File: config.mk
export PLATFORM = asap7
export DESIGN_NAME = mac_skew_feeder_flat
export DESIGN_NICKNAME = d
export VERILOG_FILES = /design/src/rtl/mac_skew_feeder_if.sv /design/src/rtl/mac_skew_feeder.sv /design/src/flat_wrapper.sv
export SDC_FILE = /design/constraint.sdc
export NUM_CORES = 1
export LEC_CHECK = 0
export ABC_AREA = 1
export BUFFER_PORTS_ARGS = -buffer_cell BUFx2_ASAP7_75t_R
export CAP_MARGIN = 20
export CORE_MARGIN = 1.2
export CORE_UTILIZATION = 25
export CORNER = TC
export DETAILED_ROUTE_END_ITERATION = 12
export SYNTH_ARGS = -nofsm -noshare
export SYNTH_HDL_FRONTEND = slang
export SYNTH_SLANG_ARGS = --single-unit
File: constraint.sdc
# times in ps, capacitances in fF
create_clock -name clk -period 270 [get_ports clk]
set_clock_uncertainty 5 [all_clocks]
set_input_delay 27 -clock clk [delete_from_list [all_inputs] [get_ports clk]]
set_output_delay 27 -clock clk [all_outputs]
set_load 1 [all_outputs]
File: src/rtl/mac_skew_feeder_if.sv
// mac_skew_feeder_if: operand handshake and skewed array-edge bus for the skew feeder
interface mac_skew_feeder_if #(
  parameter int D_W = 16,
  parameter int N   = 4
);
  logic             in_valid;
  logic             in_ready;
  logic             in_last;
  logic [N*D_W-1:0] in_data;
  logic [N*D_W-1:0] out_data;
  logic [N-1:0]     out_init;
  logic [N-1:0]     out_valid;
  logic             busy;
  logic             done;
  modport master (
    output in_valid, in_last, in_data,
    input  in_ready, out_data, out_init, out_valid, busy, done
  );
  modport slave (
    input  in_valid, in_last, in_data,
    output in_ready, out_data, out_init, out_valid, busy, done
  );
endinterface

File: src/rtl/mac_skew_feeder.sv
// mac_skew_feeder: diagonal-skew operand feeder with init flags for an NxN systolic MAC array
module mac_skew_feeder #(
  parameter int D_W = 16,
  parameter int N   = 4
) (
  input logic             clk,
  input logic             rst,
  mac_skew_feeder_if.slave bus
);
  typedef enum logic [1:0] {IDLE, STREAM, FLUSH, DONE} state_t;
  localparam int CW = N > 2 ? $clog2(N) : 1;
  localparam logic [CW-1:0] LOAD = CW'(N > 1 ? N - 2 : 0);
  state_t          state, state_nxt;
  logic [CW-1:0]   cnt, cnt_nxt;
  logic            accept;
  logic            first;
  assign bus.in_ready = rst && state != FLUSH;
  assign accept       = bus.in_valid && bus.in_ready;
  assign first        = state == IDLE || state == DONE;
  assign bus.busy     = state != IDLE;
  assign bus.done     = state == DONE;
  // state and flush counter registers
  always_ff @(posedge clk or negedge rst) begin
    if (!rst) begin
      state <= IDLE;
      cnt   <= '0;
    end else begin
      state <= state_nxt;
      cnt   <= cnt_nxt;
    end
  end
  // next state: a last beat waits N-1 cycles in FLUSH so done lines up with it on lane N-1
  always_comb begin
    state_nxt = state;
    cnt_nxt   = cnt;
    case (state)
      IDLE, STREAM, DONE: begin
        if (accept && bus.in_last) begin
          state_nxt = N == 1 ? DONE : FLUSH;
          cnt_nxt   = LOAD;
        end else if (accept) state_nxt = STREAM;
        else if (state != STREAM) state_nxt = IDLE;
      end
      FLUSH: begin
        state_nxt = cnt == '0 ? DONE : FLUSH;
        cnt_nxt   = cnt - CW'(1);
      end
      default: state_nxt = IDLE;
    endcase
  end
  for (genvar i = 0; i < N; i++) begin : g_lane
    logic [D_W+1:0] sr [0:i];
    // lane i: i+1 stage shift of {valid, init, data}; idle cycles inject a zero bubble
    always_ff @(posedge clk or negedge rst) begin
      if (!rst) begin
        for (int s = 0; s <= i; s++) sr[s] <= '0;
      end else begin
        sr[0] <= accept ? {1'b1, first, bus.in_data[i*D_W +: D_W]} : '0;
        for (int s = 1; s <= i; s++) sr[s] <= sr[s-1];
      end
    end
    assign {bus.out_valid[i], bus.out_init[i], bus.out_data[i*D_W +: D_W]} = sr[i];
  end
endmodule

File: src/flat_wrapper.sv
// flat-port wrapper written by rule: the top's interface ports become plain ports
module mac_skew_feeder_flat 
#(
  parameter int D_W = 16,
  parameter int N   = 4
)
  (clk, rst, bus_in_valid, bus_in_last, bus_in_data, bus_in_ready, bus_out_data, bus_out_init, bus_out_valid, bus_busy, bus_done);
  mac_skew_feeder_if #(.D_W(D_W), .N(N)) bus_i ();
  input logic clk;
  input logic rst;
  input wire logic [$bits(bus_i.in_valid)-1:0] bus_in_valid;
  input wire logic [$bits(bus_i.in_last)-1:0] bus_in_last;
  input wire logic [$bits(bus_i.in_data)-1:0] bus_in_data;
  output wire logic [$bits(bus_i.in_ready)-1:0] bus_in_ready;
  output wire logic [$bits(bus_i.out_data)-1:0] bus_out_data;
  output wire logic [$bits(bus_i.out_init)-1:0] bus_out_init;
  output wire logic [$bits(bus_i.out_valid)-1:0] bus_out_valid;
  output wire logic [$bits(bus_i.busy)-1:0] bus_busy;
  output wire logic [$bits(bus_i.done)-1:0] bus_done;
  assign bus_i.in_valid = bus_in_valid;
  assign bus_i.in_last = bus_in_last;
  assign bus_i.in_data = bus_in_data;
  assign bus_in_ready = bus_i.in_ready;
  assign bus_out_data = bus_i.out_data;
  assign bus_out_init = bus_i.out_init;
  assign bus_out_valid = bus_i.out_valid;
  assign bus_busy = bus_i.busy;
  assign bus_done = bus_i.done;
  mac_skew_feeder #(.D_W(D_W), .N(N)) u_core (.clk(clk), .rst(rst), .bus(bus_i));
endmodule
==> results.sh, run 1 <==
export IMPL_die_width_um=21.5
export IMPL_fillers=1626
export IMPL_cts_tree="built"
export IMPL_use_m3=0.0969
export IMPL_synth_area_top_cells="DFFASRHQNx1, AND3x4, INVx1, BUFx2, AND3x1"
export IMPL_fin_crit_ps=261
export IMPL_drc_errors=0
export IMPL_io_pin_count=143
export IMPL_m2_usage=0.0868
export IMPL_fin_ws_ps=9.12
export IMPL_post_drt_wl_per_cell_um=1.48
export IMPL_power_density_nw_per_um2=11400
export IMPL_fin_nets=1070
export IMPL_crit_arrival_ps=322
export IMPL_post_route_period_util=0.966
export IMPL_swShare=0.334
export IMPL_p_sw_uw=499
export IMPL_final_setup_viol_count=0
export IMPL_dp_hpwl_um=1040
export IMPL_p_leak_uw=0.0840
export IMPL_hold_viol=0
export IMPL_syn_avg_cell_area_sq_um=0.182
export IMPL_final_util=0.365
export IMPL_worstMarginPinSlew_ps=251
export IMPL_slew_headroom=0.217
export IMPL_multiInputGateArea_sq_um=12.1
export IMPL_coreArea_sq_um=360
export IMPL_regArea_sq_um=65.2
export IMPL_clock_latency_ps=88
export IMPL_yosys_warnings=1
export IMPL_drtIter0Drc=128
export IMPL_fp_dieArea_sq_um=463
export IMPL_final_max_slew_violation_count=0
export IMPL_routabilityCongestion=0.515
export IMPL_htreeDepth=4
export IMPL_clockBufferDepth=2
export IMPL_cap_violations=0
export IMPL_hp_class="in2reg"
export IMPL_dr_total_vias=5512
export IMPL_power_share_clock=0.428
export IMPL_drive_gt1_frac=0.451
export IMPL_peakVddDrop_v=0.00412
export IMPL_cts_buffers=17
export IMPL_viasPerCell=4.77
export IMPL_cts_root_buf="BUFx4"
export IMPL_clock_fmax_ghz=3.83
export IMPL_antenna_cells=0
export IMPL_cp_max_fo=16
export IMPL_clk_pin_slew_ps=21
export IMPL_die_y_um=21.5
export IMPL_overflow=0
export IMPL_worstPathRequired_ps=331
export IMPL_status="completed"
export IMPL_yosysSeqAreaShare=0.714
export IMPL_grt_pass1_wl_um=2620
export IMPL_start_kind="register"
export IMPL_synthDistinctLibCells=18
export IMPL_power_frac_seq=0.387
export IMPL_synth_cells=501
export IMPL_track_usage=0.0457
export IMPL_globalRoute_busiestLayer="M3"
export IMPL_syn_cell_area_sq_um=91.3
export IMPL_initial_core_util=0.253
export IMPL_grt_use_m4=0.0189
export IMPL_p_comb_frac=0.185
export IMPL_dr_pass1_iters=2
export IMPL_io_buffers=142
export IMPL_fp_row_count=70
export IMPL_clock_sinks=172
export IMPL_antenna_left=0
export IMPL_preCtsSetupSlack_ps=31.8
export IMPL_crit_type="reg2reg"
export IMPL_area_delta_synth_final_pct=44.2
export IMPL_synth_top_area_frac=0.714
export IMPL_cp_end_kind="register"
export IMPL_first_global_vias=5297
export IMPL_drt_total_wl_um=1710
export IMPL_grt_max_degree=136
export IMPL_ys_seq_elements=172
export IMPL_internal_power_uw=997
export IMPL_yosysTopAreaCell="DFFASRHQNx1"
synth_stat cells:
cell type and n:
INVx1 174, DFFASRHQNx1 172, BUFx2 63, AND3x4 39
AND3x1 25, BUFx12f 5, NAND2x1 5, NOR2x1 5
BUFx3 2, OA21x2 2, OAI21x1 2, AO31x2 1
AOI21x1 1, BUFx6f 1, INVx3 1, NOR3x1 1
TIEHIx1 1, XOR2x2 1
per-layer routing:
layer,share of wire,wire [um],up-vias
M1,-,-,2169
M6,0,0,0
M7,0,0,-
M2,0.34,576,2994
M4,0.076,129,102
M5,0.052,88,0
M3,0.53,912,247
cells by family (layout without fill, tap and decap cells):
logic type,Yosys count,after routing,share of synthesized area
buffers and inverters,246,589,0.152
flip-flops,172,172,0.714
AND/OR/NAND/NOR,75,75,0.123
AO/OA/AOI/OAI,6,6,0.00862
other,1,172,0.000479
XOR/XNOR,1,1,0.00176
power groups by stage:
stage          registers (uW)  clock network, uW  logic, uW
2_1_floorplan             590                  0        170
3_3_place_gp              592                  0        215
3_5_place_dp              592                  0        217
4_1_cts                   579                654        269
5_1_grt                   581                679        296
6_report                  579                640        277
flip-flops by register name (all words and copies together) (netlist names):
register	cells
u_core.bus.out_data	48
u_core.bus.out_init	3
u_core.g_lane.sr	114
u_core.cnt	2
u_core.state	2
u_core.bus.out_valid	3
worst max-delay path, stage by stage, from the launching register on:
cell and delay, ps:
DFFASRHQNx1 71, INVx3 14, OA21x2 28, BUFx4f 29, BUFx3 38, AND3x1 33, BUFx2 20
timing repair:
action                                 in CTS  in global routing
hold buffers                              188                 38
gates cloned                                0                  0
setup buffers                               2                  0
endpoints found under the hold margin     212                 38
setup endpoints to repair                   1                 20
resized for setup                           0                  1
per-stage QoR:
stage	TNS, ps	hold WS (ps)	instances	area, sq um	power [uW]
2_1_floorplan	0	0.837	672	98.8	761
3_3_place_gp	0	21.7	895	108	807
3_5_place_dp	0	21.7	895	108	809
4_1_cts	0	-14.7	1117	129	1500
5_1_grt	-1.35	0.617	1155	132	1560
6_report	0	3.96	1155	132	1500
final timing paths:
path / to / startpoint / slack, ps / cells after the start
worst max-delay path: u_core.g_lane[3].sr[65]$_DFF_PN0_ / u_core.state[0]$_DFFE_PN0P_ / 9 / 6
worst min-delay path: u_core.state[0]$_DFFE_PN0P_ / bus_in_last / 4 / 6
worst max register to register: u_core.g_lane[3].sr[65]$_DFF_PN0_ / u_core.state[0]$_DFFE_PN0P_ / 9 / 6
worst min register to register: u_core.bus.out_data[63]$_DFF_PN0_ / u_core.g_lane[3].sr[33]$_DFF_PN0_ / 35 / 1
max in group asynchronous: u_core.g_lane[0].sr[3]$_DFF_PN0_ / rst / 97 / 7
min in group asynchronous: u_core.g_lane[3].sr[25]$_DFF_PN0_ / rst / 17 / 6
layout by cell type, fill, tap and decap left out, types with 2 or more instances in the layout:
master	Yosys	final
DFFASRHQNx1	172	172
INVx5	0	5
INVx8	0	2
OAI21x1	2	2
OA21x2	2	2
AND3x1	25	25
CKINVDCx5p33	0	4
NOR2x1	5	5
CKINVDCx6p67	0	2
TIEHIx1	1	172
AND3x4	39	39
INVx1	174	174
NAND2x1	5	5
BUFx2	63	367
BUFx3	2	10
BUFx10	0	18
final cells by class:
cell class	count	share of cell area
clock buffers	17	0.0256
clock inverters	15	0.0243
inverters	175	0.0584
multi-input cells	82	0.0922
flip-flops and latches	172	0.495
well taps	140	0.0310
tie cells	172	0.0572
repair buffers	382	0.216
No activity file was read; power rests on OpenSTA's default activity.
==> inputs of run 2 (changes only) <==
--- a/config.mk
+++ b/config.mk
@@ -12,6 +12,7 @@
 export CORE_UTILIZATION = 25
 export CORNER = TC
 export DETAILED_ROUTE_END_ITERATION = 12
+export PLACE_DENSITY_LB_ADDON = 0.3
 export SYNTH_ARGS = -nofsm -noshare
 export SYNTH_HDL_FRONTEND = slang
 export SYNTH_SLANG_ARGS = --single-unit
==> run 2 against run 1 <==
Against the previous run:
- cell count did not move
- utilization shrank 0.073 points
- clock power fell by 3.1%
- register-to-register slack gained 4 ps
- global-route usage about the same
- routed wire length shrank 2.9%
- flip-flop and latch count unchanged
- cell area down 0.20%
- sequential share of layout area grew 0.099 points
- power decreased by 0.82%
==> results.sh, run 2 (synthesis gave the netlist of run 1 again) <==
export IMPL_status="completed"
export IMPL_clk_pin_slew_ps=18
export IMPL_fin_nets=1070
export IMPL_peakVddDrop_v=0.00417
export IMPL_cts_tree="built"
export IMPL_grt_max_degree=161
export IMPL_routabilityCongestion=0.502
export IMPL_dr_pass1_iters=3
export IMPL_power_density_nw_per_um2=11300
export IMPL_internal_power_uw=999
export IMPL_coreArea_sq_um=360
export IMPL_p_leak_uw=0.0844
export IMPL_drc_errors=0
export IMPL_cp_top_family="flip-flops"
export IMPL_io_buffers=142
export IMPL_fp_row_count=70
export IMPL_fin_ws_ps=4.57
export IMPL_clock_fmax_ghz=3.77
export IMPL_r2r_slack_ps=13
export IMPL_final_cell_mix="BUFx2, INVx1, DFFASRHQNx1, TIEHIx1, AND3x4"
export IMPL_rsz0062_at_grt="yes"
export IMPL_worstMarginPinSlew_ps=154
export IMPL_htreeDepth=4
export IMPL_drt_total_wl_um=1660
export IMPL_placed_cells=891
export IMPL_power_frac_seq=0.390
export IMPL_cts_root_buf="BUFx4"
export IMPL_crit_type="reg2out"
export IMPL_hp_class="in2reg"
export IMPL_largest_register_ffs=114
export IMPL_cap_violations=0
export IMPL_path_buf_inv=3
export IMPL_fin_cells=1155
export IMPL_track_usage=0.0452
export IMPL_overflow=0
export IMPL_worstPathCellList="INVx3 -> OA21x2 -> BUFx16f -> BUFx6f"
export IMPL_power_share_clock=0.418
export IMPL_die_width_um=21.5
export IMPL_drtIter0Drc=81
export IMPL_worstPathRequired_ps=238
export IMPL_start_kind="register"
export IMPL_viasPerCell=4.63
export IMPL_cpMaxStageDelayCell="DFFASRHQNx1"
export IMPL_fillers=1709
export IMPL_grt_pass1_wl_um=2580
export IMPL_cp_end_kind="output port"
export IMPL_first_global_vias=5301
export IMPL_top_register="u_core.g_lane.sr"
export IMPL_p_comb_frac=0.192
export IMPL_hold_viol=0
export IMPL_antenna_cells=0
export IMPL_dp_hpwl_um=1060
export IMPL_die_y_um=21.5
export IMPL_p_sw_uw=484
export IMPL_io_pin_count=143
export IMPL_final_common_cell="BUFx2"
export IMPL_post_route_period_util=0.983
export IMPL_initial_core_util=0.253
export IMPL_drive_gt1_frac=0.451
export IMPL_final_max_slew_violation_count=0
export IMPL_slew_headroom=0.518
export IMPL_antenna_left=0
export IMPL_final_setup_viol_count=0
export IMPL_fin_crit_ps=265
export IMPL_clockBufferDepth=2
export IMPL_fp_dieArea_sq_um=463
export IMPL_preCtsSetupSlack_ps=42.3
export IMPL_clock_latency_ps=88
export IMPL_crit_arrival_ps=233
export IMPL_cts_buffers=17
export IMPL_post_drt_wl_per_cell_um=1.43
export IMPL_clock_sinks=172
export IMPL_area_delta_synth_final_pct=43.9
export IMPL_swShare=0.326
export IMPL_slowest_delay_ps=69
export IMPL_dr_total_vias=5349
export IMPL_cp_max_fo=2
==> run 2: changes by cell type in the layout (fill, tap and decap cells not counted), moves of 2 or more <==
cell	previous run	this run
INVx3	1	6
INVx5	5	0
INVx6	0	5
BUFx2	367	365
BUFx3	10	8
BUFx6f	1	3
CKINVDCx5p33	4	2
==> run 2: path summary, 6_finish.rpt <==
kind,start,to,depth (start not counted)
setup / recovery,u_core.state[0]$_DFFE_PN0P_,bus_in_ready,4
hold / removal,bus_in_valid,u_core.state[0]$_DFFE_PN0P_,4
setup reg to reg,u_core.state[0]$_DFFE_PN0P_,u_core.g_lane[2].sr[47]$_DFF_PN0_,6
hold reg to reg,u_core.g_lane[3].sr[43]$_DFF_PN0_,u_core.g_lane[3].sr[25]$_DFF_PN0_,1
max in group asynchronous,rst,u_core.g_lane[0].sr[2]$_DFF_PN0_,6
min in group asynchronous,rst,u_core.g_lane[3].sr[43]$_DFF_PN0_,5
==> run 2: routing by layer <==
layer / track usage / vias to the layer above / routed length, um
M7: 0 / - / 0
M6: 0 / 0 / 0
M5: 0.0234 / 0 / 108
M4: 0.0189 / 118 / 110
M3: 0.0967 / 213 / 889
M2: 0.0825 / 2849 / 550
M1: - / 2169 / -
==> run 2: repair_timing <==
action                     CTS  global route
pin swaps                    0             0
hold buffers               186            39
gates resized for setup      6             2
cloned                       1             0
setup endpoints to repair    1            26
hold endpoints to repair   132            25
setup buffers                4             1
==> run 2: cell type report <==
cell class | instances | area [sq um] | area share
clock buffers | 17 | 3.37 | 0.0256
clock inverters | 15 | 2.23 | 0.0170
inverters | 175 | 7.68 | 0.0585
well taps | 140 | 4.08 | 0.0311
multi-input cells | 82 | 12.1 | 0.0924
flip-flops and latches | 172 | 65.2 | 0.496
repair buffers | 382 | 29.1 | 0.222
tie cells | 172 | 7.52 | 0.0573
==> run 2: worst min-delay path, cell delays in order <==
cell and delay (ps):
BUFx2 15, BUFx2 37, AOI21x1 19, OAI21x1 8
==> run 2: power by group through the flow <==
stage,registers (uW),logic [uW],clock network [uW]
after floorplan,590,170,0
after global placement,593,211,0
after detailed placement,593,211,0
after CTS,579,274,639
after global routing,581,304,659
final,579,285,620
==> run 2: stage by stage <==
step / hold WS [ps] / util / TNS [ps] / power [uW] / area (sq um)
after global routing: 0.741 / 0.365 / -7.82 / 1540 / 131
final: 3.81 / 0.365 / 0 / 1480 / 131
after floorplan: 0.837 / - / 0 / 761 / 98.8
after detailed placement: 26.5 / 0.300 / 0 / 805 / 108
after global placement: 26.0 / 0.300 / 0 / 804 / 108
after CTS: -21.5 / 0.355 / -1.45 / 1490 / 128
